## src/rtl/battle_pkg.sv

```systemverilog
// Shared types and constants for the battle controller.
package battle_pkg;

  typedef enum logic [2:0] {
    NO_BATTLE      = 3'd0,
    INIT_BOSS      = 3'd1,
    START_BATTLE   = 3'd2,
    USER_TURN      = 3'd3,
    SHOW_USER_MOVE = 3'd4,
    BOSS_TURN      = 3'd5,
    SHOW_BOSS_MOVE = 3'd6,
    BATTLE_OVER    = 3'd7
  } battle_state_t;

  // Damage per move index; element 0 is the least significant byte.
  localparam logic [7:0][7:0] MOVE_DMG = {8'd50, 8'd40, 8'd35, 8'd30,
                                          8'd25, 8'd20, 8'd15, 8'd10};

  // x^8 + x^6 + x^5 + x^4 + 1 as a Fibonacci tap mask over q[7:0].
  localparam logic [7:0] LFSR_SEED = 8'hA5;
  localparam logic [7:0] LFSR_TAPS = 8'hB8;

endpackage

```

## src/rtl/lfsr8.sv

```systemverilog
// Free-running 8-bit Fibonacci LFSR used to pick boss moves.
module lfsr8
  import battle_pkg::*;
(
  input  logic       clk,
  input  logic       reset,
  output logic [7:0] q
);

  // Shift left every cycle, feeding back the XOR of the tapped bits.
  always_ff @(posedge clk) begin
    if (reset) q <= LFSR_SEED;
    else       q <= {q[6:0], ^(q & LFSR_TAPS)};
  end

endmodule

```

## src/rtl/battle_fsm.sv

```systemverilog
// Trainer-vs-boss battle sequencer: turn order, HP bookkeeping, display holds.
module battle_fsm
  import battle_pkg::*;
#(
  parameter int HP_W        = 8,
  parameter int USER_HP     = 100,
  parameter int BOSS_HP     = 120,
  parameter int NUM_MOVES   = 4,
  parameter int SHOW_CYCLES = 50_000_000
) (
  input  logic                         clk,
  input  logic                         reset,
  input  logic                         battle_bit,
  input  logic                         move_valid,
  input  logic [$clog2(NUM_MOVES)-1:0] move_sel,
  output logic [2:0]                   state,
  output logic [HP_W-1:0]              user_hp,
  output logic [HP_W-1:0]              boss_hp,
  output logic [$clog2(NUM_MOVES)-1:0] shown_move,
  output logic                         shown_is_boss,
  output logic                         battle_done,
  output logic                         user_won
);

  localparam int SEL_W = $clog2(NUM_MOVES);
  localparam int TMR_W = $clog2(SHOW_CYCLES + 1);
  localparam logic [TMR_W-1:0] TMR_LAST = TMR_W'(SHOW_CYCLES - 1);

  battle_state_t    state_q, state_next;
  logic [TMR_W-1:0] timer_q;
  logic             hold_done;
  logic [7:0]       lfsr_q;
  logic [SEL_W-1:0] boss_move;
  logic [7-SEL_W:0] unused_lfsr;

  // Damage lookup for a move index of the configured width.
  function automatic logic [7:0] dmg_of(input logic [SEL_W-1:0] idx);
    logic [2:0] i3;
    i3 = 3'(idx);
    return MOVE_DMG[i3];
  endfunction

  // Subtract damage from HP, clamping at zero instead of wrapping.
  function automatic logic [HP_W-1:0] sat_sub(input logic [HP_W-1:0] hp,
                                              input logic [7:0]      dmg);
    logic [HP_W+7:0] hp_w;
    logic [HP_W+7:0] dmg_w;
    logic [HP_W+7:0] diff;
    hp_w  = {8'd0, hp};
    dmg_w = {{HP_W{1'b0}}, dmg};
    diff  = hp_w - dmg_w;
    if (dmg_w >= hp_w) return '0;
    return diff[HP_W-1:0];
  endfunction

  lfsr8 u_lfsr (
    .clk   (clk),
    .reset (reset),
    .q     (lfsr_q)
  );

  assign boss_move   = lfsr_q[SEL_W-1:0];
  assign unused_lfsr = lfsr_q[7:SEL_W];
  assign hold_done   = (timer_q == TMR_LAST);
  assign state       = state_q;

  // Next-state decode; a dropped battle_bit aborts any in-progress battle.
  always_comb begin
    state_next = state_q;
    case (state_q)
      NO_BATTLE:      if (battle_bit) state_next = INIT_BOSS;
      INIT_BOSS:      state_next = START_BATTLE;
      START_BATTLE:   if (hold_done) state_next = USER_TURN;
      USER_TURN:      if (move_valid) state_next = SHOW_USER_MOVE;
      SHOW_USER_MOVE: if (hold_done)
                        state_next = (boss_hp == '0) ? BATTLE_OVER : BOSS_TURN;
      BOSS_TURN:      state_next = SHOW_BOSS_MOVE;
      SHOW_BOSS_MOVE: if (hold_done)
                        state_next = (user_hp == '0) ? BATTLE_OVER : USER_TURN;
      BATTLE_OVER:    if (!battle_bit) state_next = NO_BATTLE;
      default:        state_next = NO_BATTLE;
    endcase
    if (!battle_bit && state_q != NO_BATTLE && state_q != BATTLE_OVER)
      state_next = NO_BATTLE;
  end

  // State, display timer and HP/move datapath; updates keyed on the taken transition
  // so an abort on the same cycle suppresses them.
  always_ff @(posedge clk) begin
    if (reset) begin
      state_q       <= NO_BATTLE;
      timer_q       <= '0;
      user_hp       <= '0;
      boss_hp       <= '0;
      shown_move    <= '0;
      shown_is_boss <= 1'b0;
      battle_done   <= 1'b0;
      user_won      <= 1'b0;
    end else begin
      state_q     <= state_next;
      battle_done <= (state_next == BATTLE_OVER);
      if (state_next != state_q) timer_q <= '0;
      else if (!hold_done)       timer_q <= timer_q + TMR_W'(1);

      if (state_q == INIT_BOSS) begin
        user_hp  <= HP_W'(USER_HP);
        boss_hp  <= HP_W'(BOSS_HP);
        user_won <= 1'b0;
      end
      if (state_q == USER_TURN && state_next == SHOW_USER_MOVE) begin
        shown_move    <= move_sel;
        shown_is_boss <= 1'b0;
        boss_hp       <= sat_sub(boss_hp, dmg_of(move_sel));
      end
      if (state_q == BOSS_TURN && state_next == SHOW_BOSS_MOVE) begin
        shown_move    <= boss_move;
        shown_is_boss <= 1'b1;
        user_hp       <= sat_sub(user_hp, dmg_of(boss_move));
      end
      if (state_q == SHOW_USER_MOVE && state_next == BATTLE_OVER) user_won <= 1'b1;
      if (state_q == SHOW_BOSS_MOVE && state_next == BATTLE_OVER) user_won <= 1'b0;
    end
  end

endmodule

```

## config.mk

```make
export PLATFORM = asap7
export DESIGN_NAME = battle_fsm
export DESIGN_NICKNAME = d
export VERILOG_FILES = /design/src/rtl/battle_pkg.sv /design/src/rtl/lfsr8.sv /design/src/rtl/battle_fsm.sv
export SDC_FILE = /design/constraint.sdc
export NUM_CORES = 1
export LEC_CHECK = 0
export BUFFER_PORTS_ARGS = -buffer_cell BUFx2_ASAP7_75t_R
export CORE_AREA = 2.5 2.5 16.2 12.4
export CORNER = BC
export CTS_BUF_LIST = BUFx2_ASAP7_75t_R BUFx4_ASAP7_75t_R BUFx8_ASAP7_75t_R
export DETAILED_ROUTE_END_ITERATION = 10
export DIE_AREA = 0 0 18.7 14.9
export PLACE_DENSITY = 0.55
export SLEW_MARGIN = 40
export SYNTH_ARGS = -nofsm -noshare
export SYNTH_HDL_FRONTEND = slang
export SYNTH_SLANG_ARGS = --single-unit
```

## constraint.sdc

```tcl
# times in ps, capacitances in fF
create_clock -name clk -period 380 [get_ports clk]
set_clock_uncertainty 15 [all_clocks]
set_input_delay 38 -clock clk [delete_from_list [all_inputs] [get_ports clk]]
set_output_delay 38 -clock clk [all_outputs]
set_load 2 [all_outputs]
```

# == After elaboration in Yosys (flattened, before gate mapping) ==
# Index checks and enable logic that the tools add are counted.
# totals
register_bits,58
in_bits,6
word_cells,81
# classes
n_reduce_logical,18
muxes,34
order_cmp,4
add_sub_neg,3
eq_ne,13
# ops
operator,n
$mux 8,10
$bmux 8 s2,2
$add 26x1->26 const B,1
$eq 26x26->1 const B,1
$mux 3,8
$pmux 3 s8,1
$eq 3x3->1 const B,7
$ge 8x8->1,2
$logic_not 8->1,2
$sub 8x8->8,2
$mux 1,10
$lt 2x4->1 const B,2
$reduce_bool 2->1,4
$reduce_xor 8->1,1
$eq 3x2->1 const B,2
$logic_and 1x1->1,6
$mux 2,3
$reduce_or 2->1,2
$eq 3x1->1 const B,1
$logic_not 3->1,1
$ne 3x3->1,1
$ne 3x3->1 const B,1
$reduce_bool 3->1,1
$logic_not 1->1,1

# == Depth between registers and ports, before layout ==
# Gate-level depths: netlist of the first run.
# logic_depth
ltp_word,11
ltp_mapped,12

# == Hierarchy ==
# From an unflattened synthesis of the first run, not the netlist that was laid out.
# hier_totals
hier_cells,402
hier_area_um2,49.980
# by_module_without_submodules
mod,area_per_inst_um2,seq_area_each_um2,cells_each,instances
battle_fsm,45.971,14.580,374,1
lfsr8,4.010,2.333,28,1

# == Worst setup path after synthesis of the first run ==
# No wires, ideal clock.
# synth_path
kind,reg-to-reg
from,register u_lfsr.q[0]
to,register user_hp[5]
arrival_time_ps,270.3
slack_ps,79.6
path_stages_with_launch,13
path_cell_list,DFFHQNx1 -> BUFx2 -> INVx1 -> NAND2x1 -> FAx1 -> INVx1 -> FAx1 -> AO21x1 -> OA211x2 -> OA22x2 -> OR3x1 -> AOI221x1 -> OR3x1
# synth_via
elab_chain_cells,8
word_cells_on_any_way,9
cone_classes,add/sub (1); order compare (1); mux (7)
# synth_lines
element,line,rtl
from (decl),lfsr8.sv:7,output logic [7:0] q
from (signal assigned),lfsr8.sv:13,"else q <= {q[6:0], ^(q & LFSR_TAPS)};"
$bmux 8 s2 (*),battle_fsm.sv:40,return MOVE_DMG[i3];
$mux 8 (not written as such) (*),battle_fsm.sv:40,
$ge 8x8->1,battle_fsm.sv:52,if (dmg_w >= hp_w) return '0;
$mux 1,battle_fsm.sv:52,
$mux 1,battle_fsm.sv:115,if (state_q == BOSS_TURN && state_next == SHOW_BOSS_MOVE) begin
$mux 1,battle_fsm.sv:90,if (reset) begin
$mux 8 (*),battle_fsm.sv:53,return diff[HP_W-1:0];
$mux 8 (*),battle_fsm.sv:115,
to (signal assigned),battle_fsm.sv:106,user_hp <= HP_W'(USER_HP);
to (signal assigned),battle_fsm.sv:118,"user_hp <= sat_sub(user_hp, dmg_of(boss_move));"
to (decl),battle_fsm.sv:17,"output logic [HP_W-1:0] user_hp,"
# Every way passes the cells marked *; elsewhere a longest branch is shown, timed or not. The select of a mux whose other input is x is not followed.
# A chain may end at the register's enable or synchronous reset.

# == Worst setup path after layout of the first run ==
# Ends and elaborated chain as after synthesis.

==> parameters.txt, run 1 <==
Parameter                              Value

Detailed routing
  Post-route DRC ... 0
  Wire length reported by the detailed router ... slightly below 1000 µm
  M4 WL ... 84 µm
  Wire length on M2 ... ~460 µm
  DRT iter0 DRCs ... 76
  M3 WL post-DR ... ~400 µm
  Antenna Violating Nets Remaining ... 0
  Vias post-DR ... 3,380
  Number of iterations in the first detailed-routing pass ... 4
  Number of vias per cell ... 6.998
  Routed length per placed instance ... 2.014 µm

Pwr
  Leakage dissipation ... 0.03537 µW
  Total power of the final layout ... around 490 µW
  Power density relative to cell area ... slightly below 9000 nW/µm²
  Worst ir drop on vdd ... 1861 µV

Synth
  Area of the mapped netlist ... 51.60 µm²
  Main flop type after synthesis ... DFFHQNx1_ASAP7_75t_R
  Post-Syn Area per Cell ... 0.1340 µm²
  Yosys cell types ... 41
  Synth async-reset ratio ... 0
  Synthesized netlist cell count ... 385
  #FFs+latches synth ... 58
  Fraction of the yosys area taken by sequential cells ... 0.3278
  Warnings, synthesis ... 1
  Net count after synthesis ... 395

Worst setup path
  Critical path start-end classification ... register to register
  Required time worst endpoint ... between 400 and 500 ps
  Buffers & Inverters on Critical Path ... 2
  Largest delay share family, worst path ... compound AO/OA/AOI/OAI gates
  Arrival time worst endpoint ... 352 ps
  Setup slack of the most critical reg-to-reg path ... 52 ps
  Master of the slowest instance on the critical path ... DFFHQNx1_ASAP7_75t_R
  Worst path max stage delay ... 61 ps
  Capturing element type of the critical path ... register
  Largest driver fanout on the critical path ... 8
  Type of element launching the critical path ... register
  Chain of cells forming the critical path ... INVx1 > NAND2x1 > FAx1 > INVx1 > FAx1 > AO21x1 > OA211x2 > OA22x2 > OR3x1 > AOI221x1 > OR3x1

Flow run
  Max-cap check violation count ... 0

Timing
  Worst Tran Pin Value ... 113.7 ps
  Unrepaired setup endpoints after global routing ... no
  Hold violation count in the final report ... 0
  Time the worst path needs with I/O delays and setup ... 328.5 ps
  Total count of max-transition violations in the final report ... 0
  Setup WS post-layout ... 51.51 ps
  Setup TNS Final ... 0 ps
  Highest Clock Rate ... 3.044 GHz
  Final worst-path cycle share ... 0.8645
  Min Hold Slack ... 8.632 ps
  Slew margin rel. ... 0.6447
  Finish-stage setup viols ... 0

Clock tree
  H-tree depth reported by CTS ... 3
  Cell at the root of the clock tree ... BUFx4_ASAP7_75t_R
  Clock edge transition at the registers on the reported setup and hold paths ... 16 ps
  Clk buf depth ... 2
  TritonCTS buffer count ... 9
  Clock Sinks ... 58
  Cells resized by post-CTS repair ... 0
  Clock insertion delay at the later pin of the skew report ... 46 ps
  Buffers inserted during post-CTS setup optimization ... 0
  Clock tree from TritonCTS ... done
  Number of buffers inserted for hold repair after clock tree synthesis ... 0

Cells and area
  Number of fill cells in the layout ... 624
  Final #Nets ... approximately 420
  Area Growth Syn to Fin ... 8.250%
  ANT cells ... 0
  Share of cells above drive strength 1 ... 0.3559

Outcome
  Outcome ... complete, no violations

Floorplanning
  Core outline area ... 129.1 µm²
  Starting utilization of the core area ... 0.3997
  Die outline width ... 18.70 µm
  DIE AREA ... between 200 and 300 µm²
  Y dimension of the die ... ~15 µm
  Number of top-level pins ... 30
  Number of cell rows ... 35

Worst hold path
  Worst min path class ... input pin to register

Place
  Detailed Place HPWL ... 714.8 µm
  Setup slack after placement ... 49.10 ps
  Number of port buffers ... 29
  Gp weighted congestion ... 0.5720

Global routing
  Pin count of the biggest net entering global routing ... 27
  First-pass GRT wire length ... 1550 µm
  Number of global-route vias before repair ... 3,094
  Total gr overflow ... 0
  Overall routing resource usage ... 0.04291
## power by group
| part | total, µW | switching [µW] | internal, µW |
|---|---|---|---|
| clock network | 164 | 90.4 | 74.0 |
| registers | 248 | 9.89 | 238 |
| logic | 80.6 | 43.3 | 37.3 |
## stage by stage
step / cells / instance area, µm² / util
after CTS: 483 / 55.86 / 0.4326
after floorplan: 385 / 51.60 / -
after detailed placement: 467 / 54.38 / 0.4212
final: 483 / 55.86 / 0.4326
after global placement: 467 / 54.38 / 0.4212
after global routing: 483 / 55.86 / 0.4326
## final cells by class
cell class,instances,area (µm²),area share
Timing Repair Buffer,31,2.289,0.04098
Clock buffer,10,1.094,0.01958
Clock inverter,6,0.3791,0.006787
Tap cell,70,2.041,0.03654
Inverter,35,1.545,0.02767
Multi-Input combinational cell,273,31.59,0.5656
Sequential cell,58,16.91,0.3028
## cells in the mapped netlist, types with 2 or more instances
master                instances  area [µm²]
AND4x1_ASAP7_75t_R            6      0.6124
OA22x2_ASAP7_75t_R            2      0.2916
AND3x4_ASAP7_75t_R           18       3.674
OA211x2_ASAP7_75t_R           9       1.050
XOR2x2_ASAP7_75t_R            5      0.8019
AND3x1_ASAP7_75t_R           19       1.662
OR4x1_ASAP7_75t_R             4      0.4082
NAND2x1_ASAP7_75t_R          41       3.587
MAJx2_ASAP7_75t_R             3      0.3937
OAI21x1_ASAP7_75t_R           9       1.050
FAx1_ASAP7_75t_R              4      0.8165
AOI21x1_ASAP7_75t_R           8      0.9331
NOR2x1_ASAP7_75t_R           14       1.225
XNOR2x2_ASAP7_75t_R          11       1.764
BUFx2_ASAP7_75t_R            16       1.166
AO21x1_ASAP7_75t_R           14       1.225
AO211x2_ASAP7_75t_R           5       1.166
BUFx6f_ASAP7_75t_R            2      0.2916
OR2x2_ASAP7_75t_R            18       1.575
NAND3x1_ASAP7_75t_R           3      0.4811
DFFHQNx1_ASAP7_75t_R         58       16.91
OR3x1_ASAP7_75t_R            30       2.624
OR5x1_ASAP7_75t_R             3      0.3499
AO221x1_ASAP7_75t_R           3      0.4374
OA21x2_ASAP7_75t_R           11       1.123
INVx1_ASAP7_75t_R            34       1.487
NOR3x1_ASAP7_75t_R            4      0.6415
AND2x2_ASAP7_75t_R           13       1.137
AND5x1_ASAP7_75t_R            6      0.6998
## per-layer routing
metal / share of wire / GRT usage / up-vias
M2: 0.47 / 0.1085 / 1862
M1: - / - / 1365
M3: 0.42 / 0.06991 / 131
M5: 0.023 / 0.01055 / 0
M6: 0 / 0 / 0
M7: 0 / 0 / -
M4: 0.086 / 0.02234 / 22
## placed cells by master, fill, tap and decap left out, types with 14 or more instances in the layout
master,netlist,routed
OR3x1_ASAP7_75t_R,30,30
NOR2x1_ASAP7_75t_R,14,14
AND3x4_ASAP7_75t_R,18,18
OR2x2_ASAP7_75t_R,18,18
INVx1_ASAP7_75t_R,34,34
AND3x1_ASAP7_75t_R,19,19
AO21x1_ASAP7_75t_R,14,14
BUFx2_ASAP7_75t_R,16,29
NAND2x1_ASAP7_75t_R,41,41
DFFHQNx1_ASAP7_75t_R,58,58
## logic make-up (layout without fill, tap and decap cells)
| logic type | after synthesis | in the layout | share of synthesized area |
|---|---|---|---|
| buf+inv | 54 | 82 | 0.05990 |
| xor+xnor | 17 | 17 | 0.05312 |
| flops | 58 | 58 | 0.3278 |
| simple gates | 181 | 181 | 0.3704 |
| fa+ha+maj | 7 | 7 | 0.02345 |
| compound gates | 68 | 68 | 0.1653 |
## flip-flops by register name, indices dropped and copies added (netlist names)
| register | cells |
|---|---|
| timer_q | 26 |
| boss_hp | 8 |
| u_lfsr.q | 8 |
| user_hp | 8 |
| state | 3 |
| shown_move | 2 |
| battle_done | 1 |
| shown_is_boss | 1 |
| user_won | 1 |
## final timing paths
path                from     endpoint  cells past startpoint
max          u_lfsr.q[0]   user_hp[5]                     11
min                reset  u_lfsr.q[3]                      2
max reg2reg  u_lfsr.q[0]   user_hp[5]                     11
min reg2reg  u_lfsr.q[6]  u_lfsr.q[7]                      1
Power figures use the tool's default switching activity.
==> run 2, diff against run 1 <==
--- a/config.mk
+++ b/config.mk
@@ -6,12 +6,12 @@
 export NUM_CORES = 1
 export LEC_CHECK = 0
 export BUFFER_PORTS_ARGS = -buffer_cell BUFx2_ASAP7_75t_R
-export CORE_AREA = 2.5 2.5 16.2 12.4
+export CORE_AREA = 2.5 2.5 14.8 11.3
 export CORNER = BC
 export CTS_BUF_LIST = BUFx2_ASAP7_75t_R BUFx4_ASAP7_75t_R BUFx8_ASAP7_75t_R
 export DETAILED_ROUTE_END_ITERATION = 10
-export DIE_AREA = 0 0 18.7 14.9
-export PLACE_DENSITY = 0.55
+export DIE_AREA = 0 0 17.3 13.8
+export PLACE_DENSITY = 0.66
 export SLEW_MARGIN = 40
 export SYNTH_ARGS = -nofsm -noshare
 export SYNTH_HDL_FRONTEND = slang
==> run 2 against run 1 <==
Effect of this change: maximum frequency grew 4.3%; critical path type unchanged; worst setup slack better by 14 ps; hold slack got worse by 0.41 ps; non-clock buffer count is 1 higher; via count fell by 0.47%; highest routed layer unchanged; register-to-register slack gained 14 ps.
==> parameters.txt, run 2 (same netlist as run 1, synthesis figures left out) <==
Parameter                              Value

Detailed routing
  Number of vias per cell ... 7.082
  Routed length per placed instance ... 1.947 µm
  Antenna Violating Nets Remaining ... 0
  Number of iterations in the first detailed-routing pass ... 4
  Post-route DRC ... 0
  Vias post-DR ... 3,364
  Wire length reported by the detailed router ... between 900 and 1000 µm
  DRT iter0 DRCs ... about 110

Worst hold path
  Hold_sp ... reset
  Worst min path class ... input pin to register
  Hold Crit Depth ... 2
  Hold-critical path endpoint ... user_hp[1]

Worst setup path
  Arrival time worst endpoint ... roughly 340 ps
  Worst r2r dst ... timer_q[19]
  Setup slack of the most critical reg-to-reg path ... 65 ps
  Launching instance or port of the critical path ... timer_q[0]
  Largest driver fanout on the critical path ... 26
  Startpoint of the lowest-slack register-to-register path ... timer_q[0]
  Capturing element type of the critical path ... register
  Critical path start-end classification ... register to register
  Path depth of the worst reg2reg path ... 7
  Type of element launching the critical path ... register
  Required time worst endpoint ... approximately 400 ps

Timing
  Final worst-path cycle share ... 0.8285
  Setup TNS Final ... 0 ps
  Unrepaired setup endpoints after global routing ... no
  Total count of max-transition violations in the final report ... 0
  Highest Clock Rate ... 3.176 GHz
  Time the worst path needs with I/O delays and setup ... ~310 ps
  Slew margin rel. ... 0.6590
  Hold violation count in the final report ... 0
  Worst Tran Pin Value ... 109.1 ps
  Finish-stage setup viols ... 0

Cells and area
  Flip-flop count of the largest register, all copies and words added ... 26
  Area Growth Syn to Fin ... 7.883%
  Area of the multi-input gates ... 31.59 µm²
  Share of cells above drive strength 1 ... 0.3559
  Largest register by flop count ... timer_q
  Seq. cell area ... 16.91 µm²
  Most common cell after layout, fill and taps aside ... DFFHQNx1_ASAP7_75t_R
  Commonest cells after routing, fill and taps aside ... DFFHQNx1_ASAP7_75t_R, NAND2x1_ASAP7_75t_R, INVx1_ASAP7_75t_R
  Finished Layout Cells ... 475
  Final #Nets ... 419
  Number of fill cells in the layout ... 520
  Final standard cell utilization of the core ... 0.5426
  ANT cells ... 0

Flow run
  Max-cap check violation count ... 0

Floorplanning
  DIE AREA ... between 200 and 250 µm²
  Core outline area ... 102.6 µm²
  Y dimension of the die ... between 10 and 15 µm
  Number of cell rows ... 31
  Die outline width ... 17.30 µm
  Starting utilization of the core area ... 0.5029
  Number of top-level pins ... 30

Clock tree
  Clock Sinks ... between 50 and 60
  Number of buffers inserted for hold repair after clock tree synthesis ... 0
  H-tree depth reported by CTS ... 3
  Clock insertion delay at the later pin of the skew report ... 45 ps
  Cell at the root of the clock tree ... BUFx4_ASAP7_75t_R
  Clock tree from TritonCTS ... done
  Buffers inserted during post-CTS setup optimization ... 0
  Clk buf depth ... 2
  Clock edge transition at the registers on the reported setup and hold paths ... 15 ps
  Cells resized by post-CTS repair ... 0
  TritonCTS buffer count ... 9

Global routing
  Overall routing resource usage ... 0.04824
  First-pass GRT wire length ... around 1500 µm
  Total gr overflow ... 0
  Number of global-route vias before repair ... slightly above 3,000
  Pin count of the biggest net entering global routing ... 27

Pwr
  Seq pwr share ... 0.503
  Logic gate share of total power ... 0.169
  Power density relative to cell area ... between 8000 and 9000 nW/µm²
  Leakage dissipation ... 0.03541 µW
  Total net switching power ... ~140 µW
  Clk network pwr share ... 0.328
  Worst ir drop on vdd ... 2376 µV
  Internal power of the cells ... 353.6 µW
  Sw Ratio ... 0.2771

Place
  Dpl cells ... 460
  Number of port buffers ... 29
  Gp weighted congestion ... 0.5402
  Detailed Place HPWL ... between 600 and 700 µm

Outcome
  Outcome ... complete, no violations
run 2: cell types whose count changed in the layout (fill, tap and decap cells not counted):
cell	change
INVx3_ASAP7_75t_R	-1
INVx2_ASAP7_75t_R	-2
BUFx3_ASAP7_75t_R	+1
BUFx2_ASAP7_75t_R	+2
run 2: critical path: stages (launching register included):
cell,delay [ps]
DFFHQNx1_ASAP7_75t_R,48
OR5x1_ASAP7_75t_R,51
NOR2x2_ASAP7_75t_R,19
AND3x4_ASAP7_75t_R,27
OA31x2_ASAP7_75t_R,26
XNOR2x1_ASAP7_75t_R,18
AND5x2_ASAP7_75t_R,66
AND3x4_ASAP7_75t_R,31
run 2: power groups by stage:
stage / Combinational (µW) / Sequential, µW / Clock (µW)
2_1_floorplan: 78.0 / 251 / 0
3_3_place_gp: 82.8 / 254 / 0
3_5_place_dp: 83.1 / 254 / 0
4_1_cts: 83.4 / 246 / 163
5_1_grt: 87.0 / 247 / 171
6_report: 82.8 / 246 / 160
run 2: layout make-up:
cell class / count / area share
clock buffers: 12 / 0.02226
flip-flops and latches: 58 / 0.3038
inverters: 35 / 0.02776
clock inverters: 3 / 0.003405
repair buffers: 32 / 0.04269
well taps: 62 / 0.03248
multi-input cells: 273 / 0.5676
run 2: worst max-delay path by stage:
stage	slack, ps	cells after the start	end
3_3_place_gp	65	7	timer_q[18]
2_1_floorplan	80	12	user_hp[5]
5_1_grt	54	7	timer_q[20]
3_5_place_dp	62	7	timer_q[20]
6_report	65	7	timer_q[19]
4_1_cts	65	7	timer_q[18]
run 2: metrics by stage:
stage                     instance area (µm²)  setup WS [ps]  total power (µW)  hold WS [ps]
after global routing                    55.67          54.09             504.2         8.460
after global placement                  54.24          64.86             336.5         15.64
after floorplan                         51.60          79.60             328.7         15.38
after CTS                               55.67          64.96             492.8         8.375
after detailed placement                54.24          62.01             336.8         16.45
final                                   55.67          65.16             489.2         8.219
run 2: layer usage:
layer | wire length [µm] | global-route usage | vias to the layer above | part of all wire
M4 | 97 | 0.02583 | 22 | 0.10
M6 | 0 | 0 | 0 | 0
M1 | - | - | 1366 | -
M2 | 422 | 0.1188 | 1813 | 0.46
M7 | 0 | 0 | - | 0
M5 | 27 | 0.01477 | 0 | 0.029
M3 | 378 | 0.07810 | 163 | 0.41
==> run 3, diff against run 2 <==
--- a/config.mk
+++ b/config.mk
@@ -11,7 +11,7 @@
 export CTS_BUF_LIST = BUFx2_ASAP7_75t_R BUFx4_ASAP7_75t_R BUFx8_ASAP7_75t_R
 export DETAILED_ROUTE_END_ITERATION = 10
 export DIE_AREA = 0 0 17.3 13.8
-export PLACE_DENSITY = 0.66
+export PLACE_DENSITY = 0.69
 export SLEW_MARGIN = 40
 export SYNTH_ARGS = -nofsm -noshare
 export SYNTH_HDL_FRONTEND = slang
==> constraint.sdc (replaced) <==
# times in ps, capacitances in fF
create_clock -name clk -period 280 [get_ports clk]
set_clock_uncertainty 15 [all_clocks]
set_input_delay 28 -clock clk [delete_from_list [all_inputs] [get_ports clk]]
set_output_delay 28 -clock clk [all_outputs]
set_load 2 [all_outputs]
==> run 3 against run 2 <==
Effect of this change: register-to-register slack worse by 56 ps; cell area grew 8.2%; maximum frequency is 16% higher; first-iteration DRC count down 27%; global-route usage is 0.33 points higher; sequential power rose by 35%; critical path depth increased by 1; final cell count rose by 9.3%; wire length rose by 7.8%; critical endpoint is now timer_q[20]; count of clock-buffer cells in the layout rose by 1.
==> parameters.txt, run 3 (same netlist as run 1, synthesis figures left out) <==
Parameter                              Value

Outcome
  Outcome ... complete, no violations

Worst setup path
  Required time worst endpoint ... between 300 and 400 ps
  Capturing element type of the critical path ... register
  Critical path start-end classification ... register to register
  Launching instance or port of the critical path ... timer_q[4]
  Startpoint of the lowest-slack register-to-register path ... timer_q[4]
  Largest driver fanout on the critical path ... 5
  Arrival time worst endpoint ... 295 ps
  Type of element launching the critical path ... register

Clock tree
  Clock insertion delay at the later pin of the skew report ... 47 ps
  H-tree depth reported by CTS ... 3
  Cell at the root of the clock tree ... BUFx4_ASAP7_75t_R
  Clock tree from TritonCTS ... done
  Clock Sinks ... 58
  Clk buf depth ... 2
  Clock edge transition at the registers on the reported setup and hold paths ... ~14 ps
  TritonCTS buffer count ... 9

Cells and area
  Commonest cells after routing, fill and taps aside ... DFFHQNx1_ASAP7_75t_R, BUFx3_ASAP7_75t_R, NAND2x1_ASAP7_75t_R
  Most common cell after layout, fill and taps aside ... DFFHQNx1_ASAP7_75t_R
  Number of fill cells in the layout ... 517
  ANT cells ... 0
  Largest register by flop count ... timer_q
  Share of cells above drive strength 1 ... 0.4289
  Flip-flop count of the largest register, all copies and words added ... 26
  Finished Layout Cells ... about 520
  Final design instance area without fill ... ~60 µm²
  Final #Nets ... around 460
  Area Growth Syn to Fin ... 16.73%

Floorplanning
  Number of top-level pins ... 30
  Core outline area ... 102.6 µm²
  Y dimension of the die ... 13.80 µm
  Number of cell rows ... 31
  Die outline width ... 17.30 µm
  DIE AREA ... 238.7 µm²
  Starting utilization of the core area ... 0.5029

Timing
  Finish-stage setup viols ... 0
  Final worst-path cycle share ... 0.9689
  Slew margin rel. ... 0.8079
  Hold violation count in the final report ... 0
  Total count of max-transition violations in the final report ... 0
  Time the worst path needs with I/O delays and setup ... between 200 and 300 ps
  Worst Tran Pin Value ... 61.48 ps
  Setup WS post-layout ... ~8.7 ps
  Setup TNS Final ... 0 ps
  Unrepaired setup endpoints after global routing ... no
  Highest Clock Rate ... 3.686 GHz

Place
  Setup slack after placement ... 1.826 ps
  Detailed Place HPWL ... roughly 770 µm
  Gp weighted congestion ... 0.5690
  Dpl cells ... 501
  Number of port buffers ... 29
  Cell Area, Placed ... between 50 and 60 µm²

Worst hold path
  Worst min path class ... input pin to register
  Hold_sp ... reset

Detailed routing
  Antenna Violating Nets Remaining ... 0
  Number of vias per cell ... 7.110
  Wire length reported by the detailed router ... 997 µm
  Routed length per placed instance ... ~1.9 µm
  DRT iter0 DRCs ... 80
  Vias post-DR ... 3,690
  Post-route DRC ... 0
  Number of iterations in the first detailed-routing pass ... 4

Global routing
  Overall routing resource usage ... 0.05150
  First-pass GRT wire length ... 1621 µm
  Number of global-route vias before repair ... ~3,300
  Total gr overflow ... 0
  Pin count of the biggest net entering global routing ... 19

Flow run
  Max-cap check violation count ... 0

Pwr
  Power density relative to cell area ... about 12,000 nW/µm²
  Leakage dissipation ... 0.04189 µW
  Total power of the final layout ... 708.4 µW
  Worst ir drop on vdd ... roughly 3200 µV
-- run 3: report_power, final --
group / internal (µW) / leakage, µW / switching, µW
clock network: 131 / 0.00127 / 114
registers: 323 / 0.00947 / 8.08
logic: 63.2 / 0.0312 / 68.5
-- run 3: what timing repair did --
item,4_1_cts,5_1_grt
endpoints found under the hold margin,4,0
hold buffers,1,0
gates resized for setup,0,2
setup buffers,0,2
setup endpoints to repair,0,14
-- run 3: routing by layer --
| metal | vias up | share of wire | wire [µm] | track usage |
|---|---|---|---|---|
| M5 | 0 | 0.022 | 22 | 0.01343 |
| M3 | 188 | 0.44 | 434 | 0.08645 |
| M4 | 31 | 0.11 | 105 | 0.02583 |
| M1 | 1454 | - | - | - |
| M2 | 2017 | 0.44 | 435 | 0.1268 |
| M7 | - | 0 | 0 | 0 |
| M6 | 0 | 0 | 0 | 0 |
-- run 3: final timing paths --
check | endpoint | slack [ps] | depth (start not counted)
worst max-delay path | timer_q[20] | 9 | 8
worst min-delay path | u_lfsr.q[2] | 4 | 4
worst max register to register | timer_q[20] | 9 | 8
worst min register to register | u_lfsr.q[7] | 16 | 1
-- run 3: layout make-up --
class	instances	area [µm²]	share of cell area
clock inverter	2	0.1312	0.002179
timing repair buffer	76	6.386	0.1060
clock buffer	13	1.516	0.02518
tap	62	1.808	0.03002
sequential	58	16.93	0.2810
inverter	35	1.633	0.02711
multi-input combinational	273	31.83	0.5284
-- run 3: metrics by stage --
step / utilization / hold slack (ps)
5_1_grt: 0.5870 / 3.202
6_report: 0.5870 / 4.154
3_5_place_dp: 0.5667 / 16.06
4_1_cts: 0.5835 / 3.132
2_1_floorplan: - / 15.38
3_3_place_gp: 0.5667 / 15.93
-- run 3: worst max-delay path: stages, from the launching register on --
cell,delay [ps]
DFFHQNx1_ASAP7_75t_R,39
OR5x1_ASAP7_75t_R,43
BUFx3_ASAP7_75t_R,22
OR3x1_ASAP7_75t_R,26
OR3x1_ASAP7_75t_R,33
OR2x2_ASAP7_75t_R,26
OR3x1_ASAP7_75t_R,26
NAND2x1_ASAP7_75t_R,11
AND3x4_ASAP7_75t_R,20
